File: src/rtl/pipelined_decoder.sv
`default_nettype none
// ============================================================================
// Module   : pipelined_decoder
// Purpose  : Registered, handshaked instruction decoder with two-word
//            long-immediate assembly and call/return address storage.
//            Define DECODER_CALL_STACK_EN for a STACK_DEPTH-entry circular
//            return stack; otherwise a single link register is used.
// Revision : 1.0 - initial release
// ============================================================================
module pipelined_decoder #(
    parameter int W           = 16,
    parameter int AW          = 16,
    parameter int RA          = 5,
    parameter int STACK_DEPTH = 4
) (
    input  logic          clk,
    input  logic          rst_n,
    input  logic          flush,
    input  logic          in_valid,
    output logic          in_ready,
    input  logic [W-1:0]  INS,
    input  logic [AW-1:0] INS_addr,
    output logic          out_valid,
    input  logic          out_ready,
    output logic          A_ce,
    output logic          REGS_ce,
    output logic          load_pc,
    output logic [AW-1:0] new_pc,
    output logic [AW-1:0] new_linkreg,
    output logic [RA-1:0] REGS_addr,
    output logic [3:0]    opcode,
    output logic [W-1:0]  instant,
    output logic          PC_source,
    output logic          arg_source,
    output logic          stack_overflow,
    output logic          stack_underflow
);

    localparam int SIW = W - 5 - RA;

    localparam logic [0:0] IDLE = 1'b0;
    localparam logic [0:0] EXT  = 1'b1;

    localparam logic [3:0] OP_LAST_ALU = 4'hB;
    localparam logic [3:0] OP_STORE    = 4'hC;
    localparam logic [3:0] OP_JMP      = 4'hD;
    localparam logic [3:0] OP_CALL     = 4'hE;
    localparam logic [3:0] OP_RET      = 4'hF;

    logic [0:0]    r_state;
    logic [0:0]    w_state_nxt;

    logic          w_accept;
    logic          w_long0;
    logic          w_latch0;
    logic          w_load;
    logic          w_in_ext;

    logic [3:0]    r_op;
    logic [RA-1:0] r_ra;
    logic [AW-1:0] r_addr;

    logic [3:0]    w_op;
    logic          w_i;
    logic [RA-1:0] w_ra;
    logic [AW-1:0] w_addr;
    logic [W-1:0]  w_instant;

    logic          w_d_a_ce;
    logic          w_d_regs_ce;
    logic          w_d_load_pc;
    logic          w_d_pc_source;
    logic [AW-1:0] w_d_new_pc;
    logic [AW-1:0] w_d_linkreg;

    logic          w_push;
    logic [AW-1:0] w_pop_val;

    // Reset is folded in so the handshake reads 0 while rst_n is low.
    assign in_ready = rst_n && !flush && (!out_valid || out_ready);
    assign w_accept = in_valid && in_ready;
    assign w_long0  = INS[W-5] && (&INS[SIW-1:0]);

    // ------------------------------------------------------------------
    // FSM: state register
    // ------------------------------------------------------------------
    always_ff @(posedge clk or negedge rst_n) begin
        if (!rst_n) begin
            r_state <= IDLE;
        end else begin
            r_state <= w_state_nxt;
        end
    end

    // FSM: next state
    always_comb begin
        w_state_nxt = r_state;
        if (flush) begin
            w_state_nxt = IDLE;
        end else begin
            case (r_state)
                IDLE:    if (w_accept && w_long0) w_state_nxt = EXT;
                EXT:     if (w_accept)            w_state_nxt = IDLE;
                default: w_state_nxt = IDLE;
            endcase
        end
    end

    // FSM: outputs
    always_comb begin
        w_latch0 = 1'b0;
        w_load   = 1'b0;
        w_in_ext = 1'b0;
        case (r_state)
            IDLE: begin
                w_latch0 = w_accept && w_long0;
                w_load   = w_accept && !w_long0;
            end
            EXT: begin
                w_in_ext = 1'b1;
                w_load   = w_accept;
            end
            default: ;
        endcase
    end

    // ------------------------------------------------------------------
    // Word-0 holding register for long-form instructions
    // ------------------------------------------------------------------
    always_ff @(posedge clk or negedge rst_n) begin
        if (!rst_n) begin
            r_op   <= '0;
            r_ra   <= '0;
            r_addr <= '0;
        end else if (w_latch0) begin
            r_op   <= INS[W-1:W-4];
            r_ra   <= INS[W-6:W-5-RA];
            r_addr <= INS_addr;
        end
    end

    // A long form always carries I=1, so no need to store it.
    assign w_op      = w_in_ext ? r_op   : INS[W-1:W-4];
    assign w_i       = w_in_ext ? 1'b1   : INS[W-5];
    assign w_ra      = w_in_ext ? r_ra   : INS[W-6:W-5-RA];
    assign w_addr    = w_in_ext ? r_addr : INS_addr;
    assign w_instant = w_in_ext ? INS    : W'(INS[SIW-1:0]);

    // ------------------------------------------------------------------
    // Opcode class decode
    // ------------------------------------------------------------------
    always_comb begin
        w_d_a_ce      = (w_op <= OP_LAST_ALU);
        w_d_regs_ce   = (w_op == OP_STORE);
        w_d_load_pc   = 1'b0;
        w_d_pc_source = 1'b0;
        w_d_new_pc    = '0;
        w_d_linkreg   = '0;
        case (w_op)
            OP_JMP: begin
                w_d_load_pc = 1'b1;
                w_d_new_pc  = AW'(w_instant);
            end
            OP_CALL: begin
                w_d_load_pc = 1'b1;
                w_d_new_pc  = AW'(w_instant);
                w_d_linkreg = w_addr + (w_in_ext ? AW'(2) : AW'(1));
            end
            OP_RET: begin
                w_d_load_pc   = 1'b1;
                w_d_pc_source = 1'b1;
                w_d_new_pc    = w_pop_val;
            end
            default: ;
        endcase
    end

    assign w_push = w_load && (w_op == OP_CALL);

    // ------------------------------------------------------------------
    // Return address storage
    // ------------------------------------------------------------------
`ifdef DECODER_CALL_STACK_EN
    localparam int PW = $clog2(STACK_DEPTH);

    logic [AW-1:0] r_stack [STACK_DEPTH];
    logic [PW-1:0] r_sp;
    logic [PW:0]   r_count;
    logic          w_full;
    logic          w_empty;
    logic          w_pop;

    assign w_full    = (r_count == (PW+1)'(STACK_DEPTH));
    assign w_empty   = (r_count == '0);
    assign w_pop     = w_load && (w_op == OP_RET);
    assign w_pop_val = w_empty ? '0 : r_stack[r_sp - PW'(1)];

    // When full, r_sp already points at the oldest slot, so a push
    // overwrites it naturally.
    always_ff @(posedge clk or negedge rst_n) begin
        if (!rst_n) begin
            for (int k = 0; k < STACK_DEPTH; k++) begin
                r_stack[k] <= '0;
            end
            r_sp            <= '0;
            r_count         <= '0;
            stack_overflow  <= 1'b0;
            stack_underflow <= 1'b0;
        end else if (w_push) begin
            r_stack[r_sp] <= w_d_linkreg;
            r_sp          <= r_sp + PW'(1);
            if (w_full) begin
                stack_overflow <= 1'b1;
            end else begin
                r_count <= r_count + (PW+1)'(1);
            end
        end else if (w_pop) begin
            if (w_empty) begin
                stack_underflow <= 1'b1;
            end else begin
                r_sp    <= r_sp - PW'(1);
                r_count <= r_count - (PW+1)'(1);
            end
        end
    end
`else
    logic [AW-1:0] r_link;

    assign w_pop_val       = r_link;
    assign stack_overflow  = 1'b0;
    assign stack_underflow = 1'b0;

    always_ff @(posedge clk or negedge rst_n) begin
        if (!rst_n) begin
            r_link <= '0;
        end else if (w_push) begin
            r_link <= w_d_linkreg;
        end
    end
`endif

    // ------------------------------------------------------------------
    // Output register
    // ------------------------------------------------------------------
    always_ff @(posedge clk or negedge rst_n) begin
        if (!rst_n) begin
            out_valid   <= 1'b0;
            A_ce        <= 1'b0;
            REGS_ce     <= 1'b0;
            load_pc     <= 1'b0;
            new_pc      <= '0;
            new_linkreg <= '0;
            REGS_addr   <= '0;
            opcode      <= '0;
            instant     <= '0;
            PC_source   <= 1'b0;
            arg_source  <= 1'b0;
        end else if (flush) begin
            out_valid <= 1'b0;
        end else if (w_load) begin
            out_valid   <= 1'b1;
            A_ce        <= w_d_a_ce;
            REGS_ce     <= w_d_regs_ce;
            load_pc     <= w_d_load_pc;
            new_pc      <= w_d_new_pc;
            new_linkreg <= w_d_linkreg;
            REGS_addr   <= w_ra;
            opcode      <= w_op;
            instant     <= w_instant;
            PC_source   <= w_d_pc_source;
            arg_source  <= w_i;
        end else if (out_ready) begin
            out_valid <= 1'b0;
        end
    end

endmodule
`default_nettype wire

File: config.mk
export PLATFORM = ihp-sg13g2
export DESIGN_NAME = pipelined_decoder
export DESIGN_NICKNAME = d
export VERILOG_FILES = /design/src/rtl/pipelined_decoder.sv
export SDC_FILE = /design/constraint.sdc
export NUM_CORES = 1
export LEC_CHECK = 0
export ABC_AREA = 1
export ABC_CLOCK_PERIOD_IN_PS = 1800
export BUFFER_PORTS_ARGS = -buffer_cell sg13g2_buf_4
export CORE_MARGIN = 20
export CORE_UTILIZATION = 45
export DETAILED_ROUTE_END_ITERATION = 10
export PLACE_DENSITY_LB_ADDON = 0.3
export SYNTH_ARGS = -nofsm -noshare
export SYNTH_HDL_FRONTEND = slang
export SYNTH_SLANG_ARGS = --single-unit
File: constraint.sdc
create_clock -name clk -period 1.8 [get_ports clk]
set_clock_uncertainty 0.05 [all_clocks]
set_input_delay 0.09 -clock clk [delete_from_list [all_inputs] [get_ports clk]]
set_output_delay 0.09 -clock clk [all_outputs]
set_load 0.1 [all_outputs]
; ---- After elaboration in Yosys (flattened, before gate mapping)
; Index checks and enable logic that the tools add are counted.
[op_classes]
n_addsub = 1
multipliers = 0
n_div = 0
magnitude_cmp = 1
eq_ne = 4
n_shift = 0
n_mux = 20
n_bitwise = 2
reduce_logical = 16
[ops]
columns = cell, n
row1 = $mux 16, 3
row2 = $pmux 16 s2, 1
row3 = $add 16x2->16, 1
row4 = $eq 4x4->1 const B, 4
row5 = $mux 1, 11
row6 = $logic_and 1x1->1, 7
row7 = $reduce_and 6->1, 1
row8 = $mux 5, 1
row9 = $le 4x4->1 const B, 1
row10 = $mux 4, 1
row11 = $pmux 1 s2, 2
row12 = $logic_not 1->1, 3
row13 = $reduce_bool 3->1, 1
row14 = $reduce_or 3->1, 1
row15 = $mux 2, 1
row16 = $not 1->1, 2
row17 = $reduce_and 2->1, 1
row18 = $reduce_or 2->1, 1
row19 = $logic_or 1x1->1, 1
[totals]
register_bits = 105
latch_bits = 0
ram_bits = 0
rom_bits = 0
in_bits = 37
output_inout_bits = 66
elab_cells = 60
mem_count = 0

; ---- Depth between registers and ports, before layout
; Gate-level depths: netlist of run 1.
[depth]
ltp_word = 8
ltp_mapped = 14

; ---- Worst setup path after synthesis of run 1
; OpenSTA, ideal clock, no wires.
[synth_timing]
path_type = register to register
start = reg out_valid
end = reg instant[14]
arrival_time_ps = 2453
required_time_ps = 1629
setup_slack_ps = -824
stages_incl_launch_ff = 10
n_path_buf = 3
period_less_slack_ps = 2624
path_cell_list = dfrbpq_1 nor2b_1 nor3_1 nand2_1 nor2_1 buf_1 inv_1 buf_1 buf_1 a21o_1
[synth_between]
elab_chain_cells = 7
[synth_lines]
columns = element, line
row1 = start: declaration, 23  ; output logic out_valid,
row2 = start signal: assignment, 247  ; out_valid <= 1'b0;
row3 = start signal: assignment, 259  ; out_valid <= 1'b0;
row4 = start signal: assignment, 261  ; out_valid <= 1'b1;
row5 = $logic_not 1->1 *, 80  ; assign in_ready = rst_n && !flush && (!out_valid || out_ready);
row6 = $logic_or 1x1->1 *, 80
row7 = $logic_and 1x1->1 *, 80
row8 = via in_ready, 20  ; output logic in_ready,
row9 = $logic_and 1x1->1 *, 81  ; assign w_accept = in_valid && in_ready;
row10 = $logic_and 1x1->1, 117  ; w_load = w_accept && !w_long0;
row11 = $pmux 1 s2 *, 114  ; case (r_state)
row12 = $reduce_and 2->1 (no source line) *, --
row13 = end signal: assignment, 269  ; instant <= w_instant;
row14 = end: declaration, 32  ; output logic [W-1:0] instant,
; Mark *: on every way through the listed nets, which the timed path passes. The rest lies on a longest branch.
; A chain may end at the register's enable or synchronous reset.

; ---- Worst setup path after layout of run 1
[layout_timing]
start = reg r_state
end = reg new_linkreg[15]
[layout_between]
elab_chain_cells = 4
word_cells_on_any_way = 10
cone_classes = add/sub (1) / eq/ne (1) / mux (6) / bitwise (1) / reduce/logical (1)
[layout_lines]
columns = element, line
row1 = start: declaration, 50  ; logic [0:0] r_state;
row2 = start signal: assignment, 91  ; r_state <= w_state_nxt;
row3 = $mux 1, 114
row4 = $mux 16 (tied with other cells), 146  ; assign w_addr = w_in_ext ? r_addr : INS_addr;
row5 = $add 16x2->16 / $eq 4x4->1 (equally long branches), "167, 159"
row6 = $mux 16, 159  ; case (w_op)
row7 = end signal: assignment, 266  ; new_linkreg <= w_d_linkreg;
row8 = end: declaration, 29  ; output logic [AW-1:0] new_linkreg,
; Several ways; a longest one is shown, not always the timed one.

==> run_results.csv, run 1 <==
group,metric,value,unit
cts,clk_pin_slew_worst_paths,40,ps
synth,yosys.area.top_type,"dfrbpq_1",
worst_setup_path,worstSetupStartpointType,"flop",
synth,yosysWarnings,1,
global_routing,antenna_found_initial,0,
route,drt-pass1-iter-count,4,
cts,ctsLongestPathBuffers,2,
placement,dp_slack,91.7,ps
finish,multiInputGateArea,0.00287,sq mm
global_routing,grt-ovfl-total,0,
worst_setup_path,crit_chain,"buf_8, inv_16, nand2_2, nand2_2, nand2_2, nor3_2, nand4_1, nor3_2, nand4_1, nor3_2, nand2_2, nand2_2, nand3_1, nand2_1",
floorplanning,fp.coreArea,0.0183,sq mm
synth,seq_area_frac_synth,59.6,%
timing,rsz0062_at_grt,"yes",
route,drt_iter0_drc,162,
floorplanning,tap_cells,0,
floorplanning,initial_core_util,47.2,%
cts,htree_levels,4,
worst_setup_path,reg2reg_from,"r_state",
worst_setup_path,path_common_cell,"nand2_2",
global_routing,grt_pass1_vias,4119,
synth,yosysMostFrequentCell,"dfrbpq_1",
route,vias_per_cell,5.59,
synth,netlist_area,0.00863,sq mm
timing,worst_pin_slew,261,ps
pwr,powerDensity,506,mW/mm^2
timing,min_period,1690,ps
outcome,status,"finished, violations left",
synth,avgSynthCellArea,17.4,sq um
outcome,failed_checks,"fanout limit",
synth,ys_types,25,
run,maxCapViolations,0,
timing,drv_fanout,1,
pwr,p_clk_share,22.6,%
min_path,min_path_type,"in2reg",
worst_setup_path,crit_start,"r_state",
pwr,switchingPower,1360,uW
worst_setup_path,reg2regPathDepth,14,
global_routing,grt_start_max_net_pins,17,
finish,utilization,63.0,%
floorplanning,die_x,179,microns
timing,relSlewSlack,89.6,%
synth,syn_inst,496,
finish,area_delta_synth_final,33.5,%
synth,ys_ff_latch,105,
synth,synth-main-ff-cell,"dfrbpq_1",
finish,fin_cells,704,
finish,diodes,0,
cts,cts_tree,"done",
timing,hold_viol,0,
timing,setup_violations,0,
cts,numCtsBuffers,17,
floorplanning,rows,35,
pwr,ir_drop,6.59,mV
pwr,intPower,4480,uW
route,routed_wirelength,17.6,mm
placement,dpl.cell_count,630,
worst_setup_path,critPathRequiredTime,1970,ps
worst_setup_path,r2r_slack,110,ps
worst_setup_path,crit_path_max_fanout,8,
route,post_drt_wl_per_cell,25.1,microns
route,final_antenna_net_count,0,
global_routing,grt_use_total,7.50,%
pwr,p_sw_share,23.2,%
timing,tns,0,ps
pwr,p_leak,0.516,uW
pwr,combPwrFrac,17.6,%
finish,num-fill-cells,889,
finish,nNetsFinal,728,
timing,layout_setup_ws,110,ps
worst_setup_path,crit_path_end,"new_linkreg[15]",
synth,yosys-top-cells-count,"105 x dfrbpq_1, 77 x nand2_1, 75 x inv_1",
floorplanning,die_h,179,microns
placement,port_buffers,100,
cts,root_buffer,"buf_4",
timing,drv_slew,0,
finish,area.sequential,0.00515,sq mm
worst_setup_path,crit_type,"reg2reg",
timing,finalCritPeriodShare,93.9,%
cts,cts_num_sinks,105,
worst_setup_path,reg2reg_to,"new_linkreg[15]",
floorplanning,die_area,0.0319,sq mm
pwr,p_seq_share,59.8,%
worst_setup_path,cp_data_arrival_time,1860,ps
placement,dp_hpwl,13.9,mm
placement,place_congestion,0.501,
synth,synth_top_area_share,59.6,%
worst_setup_path,crit_path_top_delay_cell,"dfrbpq_2",
cts,clkLatencyLatePin,340,ps
route,drc,0,
timing,fmax,592,MHz
synth,synth_area_leaders,"dfrbpq_1 60%, o21ai_1 7.1%, nand2_1 6.5%, mux2_1 5.7%, inv_1 4.7%",
floorplanning,io_pins,103,
worst_setup_path,cp-end-kind,"flop",
finish,drive_gt1_share,21.7,%
worst_setup_path,cpPeakStageDelay,190,ps
global_routing,grt_pass1_wl,27.0,mm
route,vias,3933,
-- cells by family (layout without fill, tap and decap cells) --
group	Yosys count	in the layout	share of synthesized area [%]
AO/OA/AOI/OAI	105	105	11.8
XOR/XNOR	1	1	0.168
buffers and inverters	105	312	8.11
flip-flops	105	105	59.6
multiplexers	27	27	5.68
other	1	2	0.0841
AND/OR/NAND/NOR	152	152	14.6
-- routing by layer --
metal | vias to the layer above | wire length (microns) | GRT usage [%] | part of all wire, %
Metal1 | 2109 | - | - | -
Metal2 | 1761 | 9500 | 18.8 | 54
Metal3 | 63 | 7830 | 12.0 | 44
Metal4 | 0 | 308 | 0.0429 | 1.7
Metal5 | - | 0 | 0 | 0
-- timing repair --
action,4_1_cts,5_1_grt
setup buffers,0,8
gates resized for setup,0,5
hold endpoints to repair,53,0
endpoints found under the setup margin,0,10
hold buffers,34,0
-- registers in the layout (all words and copies together), names as in the netlist --
| signal | count |
|---|---|
| A_ce | 1 |
| PC_source | 1 |
| REGS_addr | 5 |
| REGS_ce | 1 |
| arg_source | 1 |
| instant | 16 |
| load_pc | 1 |
| new_linkreg | 16 |
| new_pc | 16 |
| opcode | 4 |
| out_valid | 1 |
| r_addr | 16 |
| r_link | 16 |
| r_op | 4 |
| r_ra | 5 |
| r_state | 1 |
-- how the worst min path moves through the flow --
stage              from  cells past startpoint           to  slack [ps]
3_5_place_dp      flush                      2      r_state         190
3_3_place_gp      flush                      2      r_state         200
5_1_grt        in_valid                      5  instant[15]           9
4_1_cts        in_valid                      5      r_state           5
2_1_floorplan     flush                      1      r_state         100
6_report       in_valid                      5  instant[15]          10
-- power by group through the flow --
stage,Clock [uW],Sequential (uW),Combinational (uW)
floorplan,0,3960,223
detailed placement,0,3530,983
global placement,0,3520,976
CTS,1340,3490,1030
finish,1320,3490,1030
global route,1420,3500,1080
-- critical path: cells and delay by family (launching register included) --
family	cells	cell delay (ps)
buffers and inverters	2	130
flip-flops	1	190
AND/OR/NAND/NOR	12	1200
-- stage by stage --
| stage | instance area (sq um) | hold slack [ps] | power [uW] |
|---|---|---|---|
| after floorplan | 8810 | 98.7 | 4180 |
| after global placement | 10400 | 202 | 4500 |
| after detailed placement | 10400 | 193 | 4510 |
| after CTS | 11500 | 4.99 | 5860 |
| after global routing | 11500 | 9.00 | 6000 |
| final | 11500 | 10.4 | 5840 |
-- cell type report --
| cell class | count | share of cell area [%] |
|---|---|---|
| clock buffers | 25 | 3.90 |
| clock inverters | 7 | 0.331 |
| repair buffers | 203 | 22.1 |
| multi-input cells | 285 | 24.9 |
| inverters | 77 | 3.95 |
| tie cells | 2 | 0.126 |
| flip-flops and latches | 105 | 44.7 |
-- cells in the final DEF, fill, tap and decap left out, types with 18 or more instances in the layout --
| cell | count |
|---|---|
| buf_1 | 70 |
| buf_4 | 101 |
| buf_8 | 18 |
| dfrbpq_1 | 103 |
| dlygate4sd3_1 | 34 |
| inv_1 | 81 |
| mux2_1 | 27 |
| nand2_1 | 76 |
| nand3_1 | 26 |
| o21ai_1 | 68 |
No activity file was read; power rests on OpenSTA's default activity.
==> inputs of run 2 (changes only) <==
- REMOVE_ABC_BUFFERS: default -> 1
==> run 2 against run 1 <==
Effect of this change:
- non-clock buffer count stayed put
- the run still ends with fanout limit unresolved
- sequential share of layout area is 0.23 points higher
- critical path depth shrank 1
- worst hold slack better by 1.9 ps
- via count grew 1.6%
- largest power group unchanged
- die area is the same
- critical endpoint unchanged
- largest cell class unchanged
- sequential power barely moved
==> run_results.csv, run 2 (synthesis results as in run 1) <==
group,metric,value,unit
timing,drv_fanout,1,
worst_setup_path,crit_type,"reg2reg",
timing,min_period,1770,ps
route,drt_iter0_drc,149,
pwr,power.total,5770,uW
floorplanning,io_pins,103,
floorplanning,fp.coreArea,0.0183,sq mm
placement,port_buffers,100,
worst_setup_path,cp_data_arrival_time,1930,ps
route,vias,3996,
finish,area_delta_synth_final,32.8,%
cts,clkLatencyLatePin,340,ps
floorplanning,initial_core_util,47.2,%
cts,htree_levels,4,
run,maxCapViolations,0,
finish,layout_commonest_cell,"dfrbpq_1",
pwr,ir_drop,10.3,mV
timing,finalCritPeriodShare,98.3,%
finish,fin_area,0.0115,sq mm
timing,fmax,565,MHz
worst_setup_path,crit_path_top_delay_cell,"dfrbpq_2",
cts,cts_num_sinks,105,
global_routing,antenna_found_initial,0,
outcome,status,"finished, violations left",
finish,utilization,62.7,%
pwr,powerDensity,503,mW/mm^2
timing,whs,12.3,ps
global_routing,grt_use_total,7.66,%
floorplanning,tap_cells,0,
worst_setup_path,cp-end-kind,"flop",
worst_setup_path,worstSetupStartpointType,"flop",
worst_setup_path,crit_start,"r_state",
timing,setup_violations,0,
finish,nNetsFinal,728,
worst_setup_path,crit_family,"simple AND/OR/NAND/NOR gates",
worst_setup_path,reg2regPathDepth,13,
route,drt-pass1-iter-count,4,
route,wl_metal4,301,microns
timing,relSlewSlack,89.7,%
placement,dp_hpwl,14.3,mm
cts,numCtsBuffers,17,
cts,ctsLongestPathBuffers,2,
outcome,failed_checks,"fanout limit",
timing,drv_slew,0,
cts,clk_pin_slew_worst_paths,40,ps
route,wl_metal2,9.75,mm
worst_setup_path,reg2reg_from,"r_state",
pwr,p_leak,0.516,uW
placement,dp_slack,104,ps
route,final_antenna_net_count,0,
placement,place_congestion,0.508,
worst_setup_path,crit_chain,"buf_16, inv_16, nand2_1, nand2_2, nor3_2, nand4_1, nor3_2, nand4_1, nor3_2, nand2_2, nand2_2, nand3_1, nand2_1",
worst_setup_path,crit_path_end,"new_linkreg[15]",
worst_setup_path,reg2reg_to,"new_linkreg[15]",
min_path,min_path_type,"in2reg",
cts,root_buffer,"buf_4",
timing,layout_setup_ws,31.2,ps
route,vias_per_cell,5.74,
finish,final_cell_mix,"104 x dfrbpq_1, 103 x buf_4, 82 x inv_1",
global_routing,grt_pass1_vias,4226,
route,metal3WireLength,8.04,mm
route,drc,0,
timing,hold_viol,0,
timing,rsz0062_at_grt,"yes",
worst_setup_path,r2r_slack,30,ps
floorplanning,rows,35,
route,post_drt_wl_per_cell,26.0,microns
worst_setup_path,critPathRequiredTime,1970,ps
worst_setup_path,worst-path-stages,13,
worst_setup_path,path_buf_inv,2,
floorplanning,die_x,179,microns
placement,place_area,0.0103,sq mm
timing,worst_pin_slew,258,ps
finish,drive_gt1_share,20.7,%
global_routing,grt_start_max_net_pins,17,
floorplanning,die_area,0.0319,sq mm
finish,diodes,0,
route,routed_wirelength,18.1,mm
global_routing,grt_pass1_wl,27.8,mm
worst_setup_path,crit_path_max_fanout,7,
cts,cts_tree,"done",
floorplanning,die_h,179,microns
worst_setup_path,cpPeakStageDelay,210,ps
global_routing,grt-ovfl-total,0,
finish,num-fill-cells,900,
==> run 2: metrics by stage <==
step | TNS, ps | cells
after global placement | 0 | 628
after CTS | 0 | 686
final | 0 | 696
after global routing | -721 | 696
after detailed placement | 0 | 628
after floorplan | -238460 | 469
==> run 2: what timing repair did <==
action,CTS,global route
hold endpoints to repair,47,0
endpoints found under the setup margin,0,34
hold buffers,34,0
setup buffers,0,11
gates resized for setup,0,11
==> run 2: worst min path at each step <==
stage | start | to | slack [ps] | cells past startpoint
floorplan | flush | r_state | 100 | 1
global placement | flush | out_valid | 210 | 2
detailed placement | flush | r_state | 200 | 2
CTS | INS[11] | instant[11] | 8 | 4
global route | INS[11] | instant[11] | 9 | 4
finish | INS[11] | instant[11] | 10 | 4
==> run 2: layer usage <==
metal / global-route usage (%) / share of wire [%]
Metal2: 18.9 / 54
Metal3: 12.5 / 44
Metal4: 0 / 1.7
Metal5: 0 / 0
==> run 2: final cells by class <==
type | count | area (sq um) | share of cell area, %
clock buffer | 17 | 392 | 3.42
clock inverter | 7 | 38.1 | 0.332
inverter | 77 | 450 | 3.93
multi-input combinational | 285 | 2800 | 24.4
sequential | 105 | 5150 | 44.9
tie | 2 | 14.5 | 0.127
timing repair buffer | 203 | 2620 | 22.9
==> run 2: worst reg2reg max path, stage delays in order (launching register included) <==
cell	delay [ps]
dfrbpq_2	210
buf_16	90
inv_16	30
nand2_1	50
nand2_2	70
nor3_2	130
nand4_1	170
nor3_2	150
nand4_1	200
nor3_2	180
nand2_2	90
nand2_2	30
nand3_1	110
nand2_1	60
==> run 2: power by group <==
part | total (uW) | switching, uW | internal, uW
sequential | 3500 | 85.0 | 3410
combinational | 1040 | 694 | 342
clock | 1240 | 555 | 682
total | 5770 | 1330 | 4430
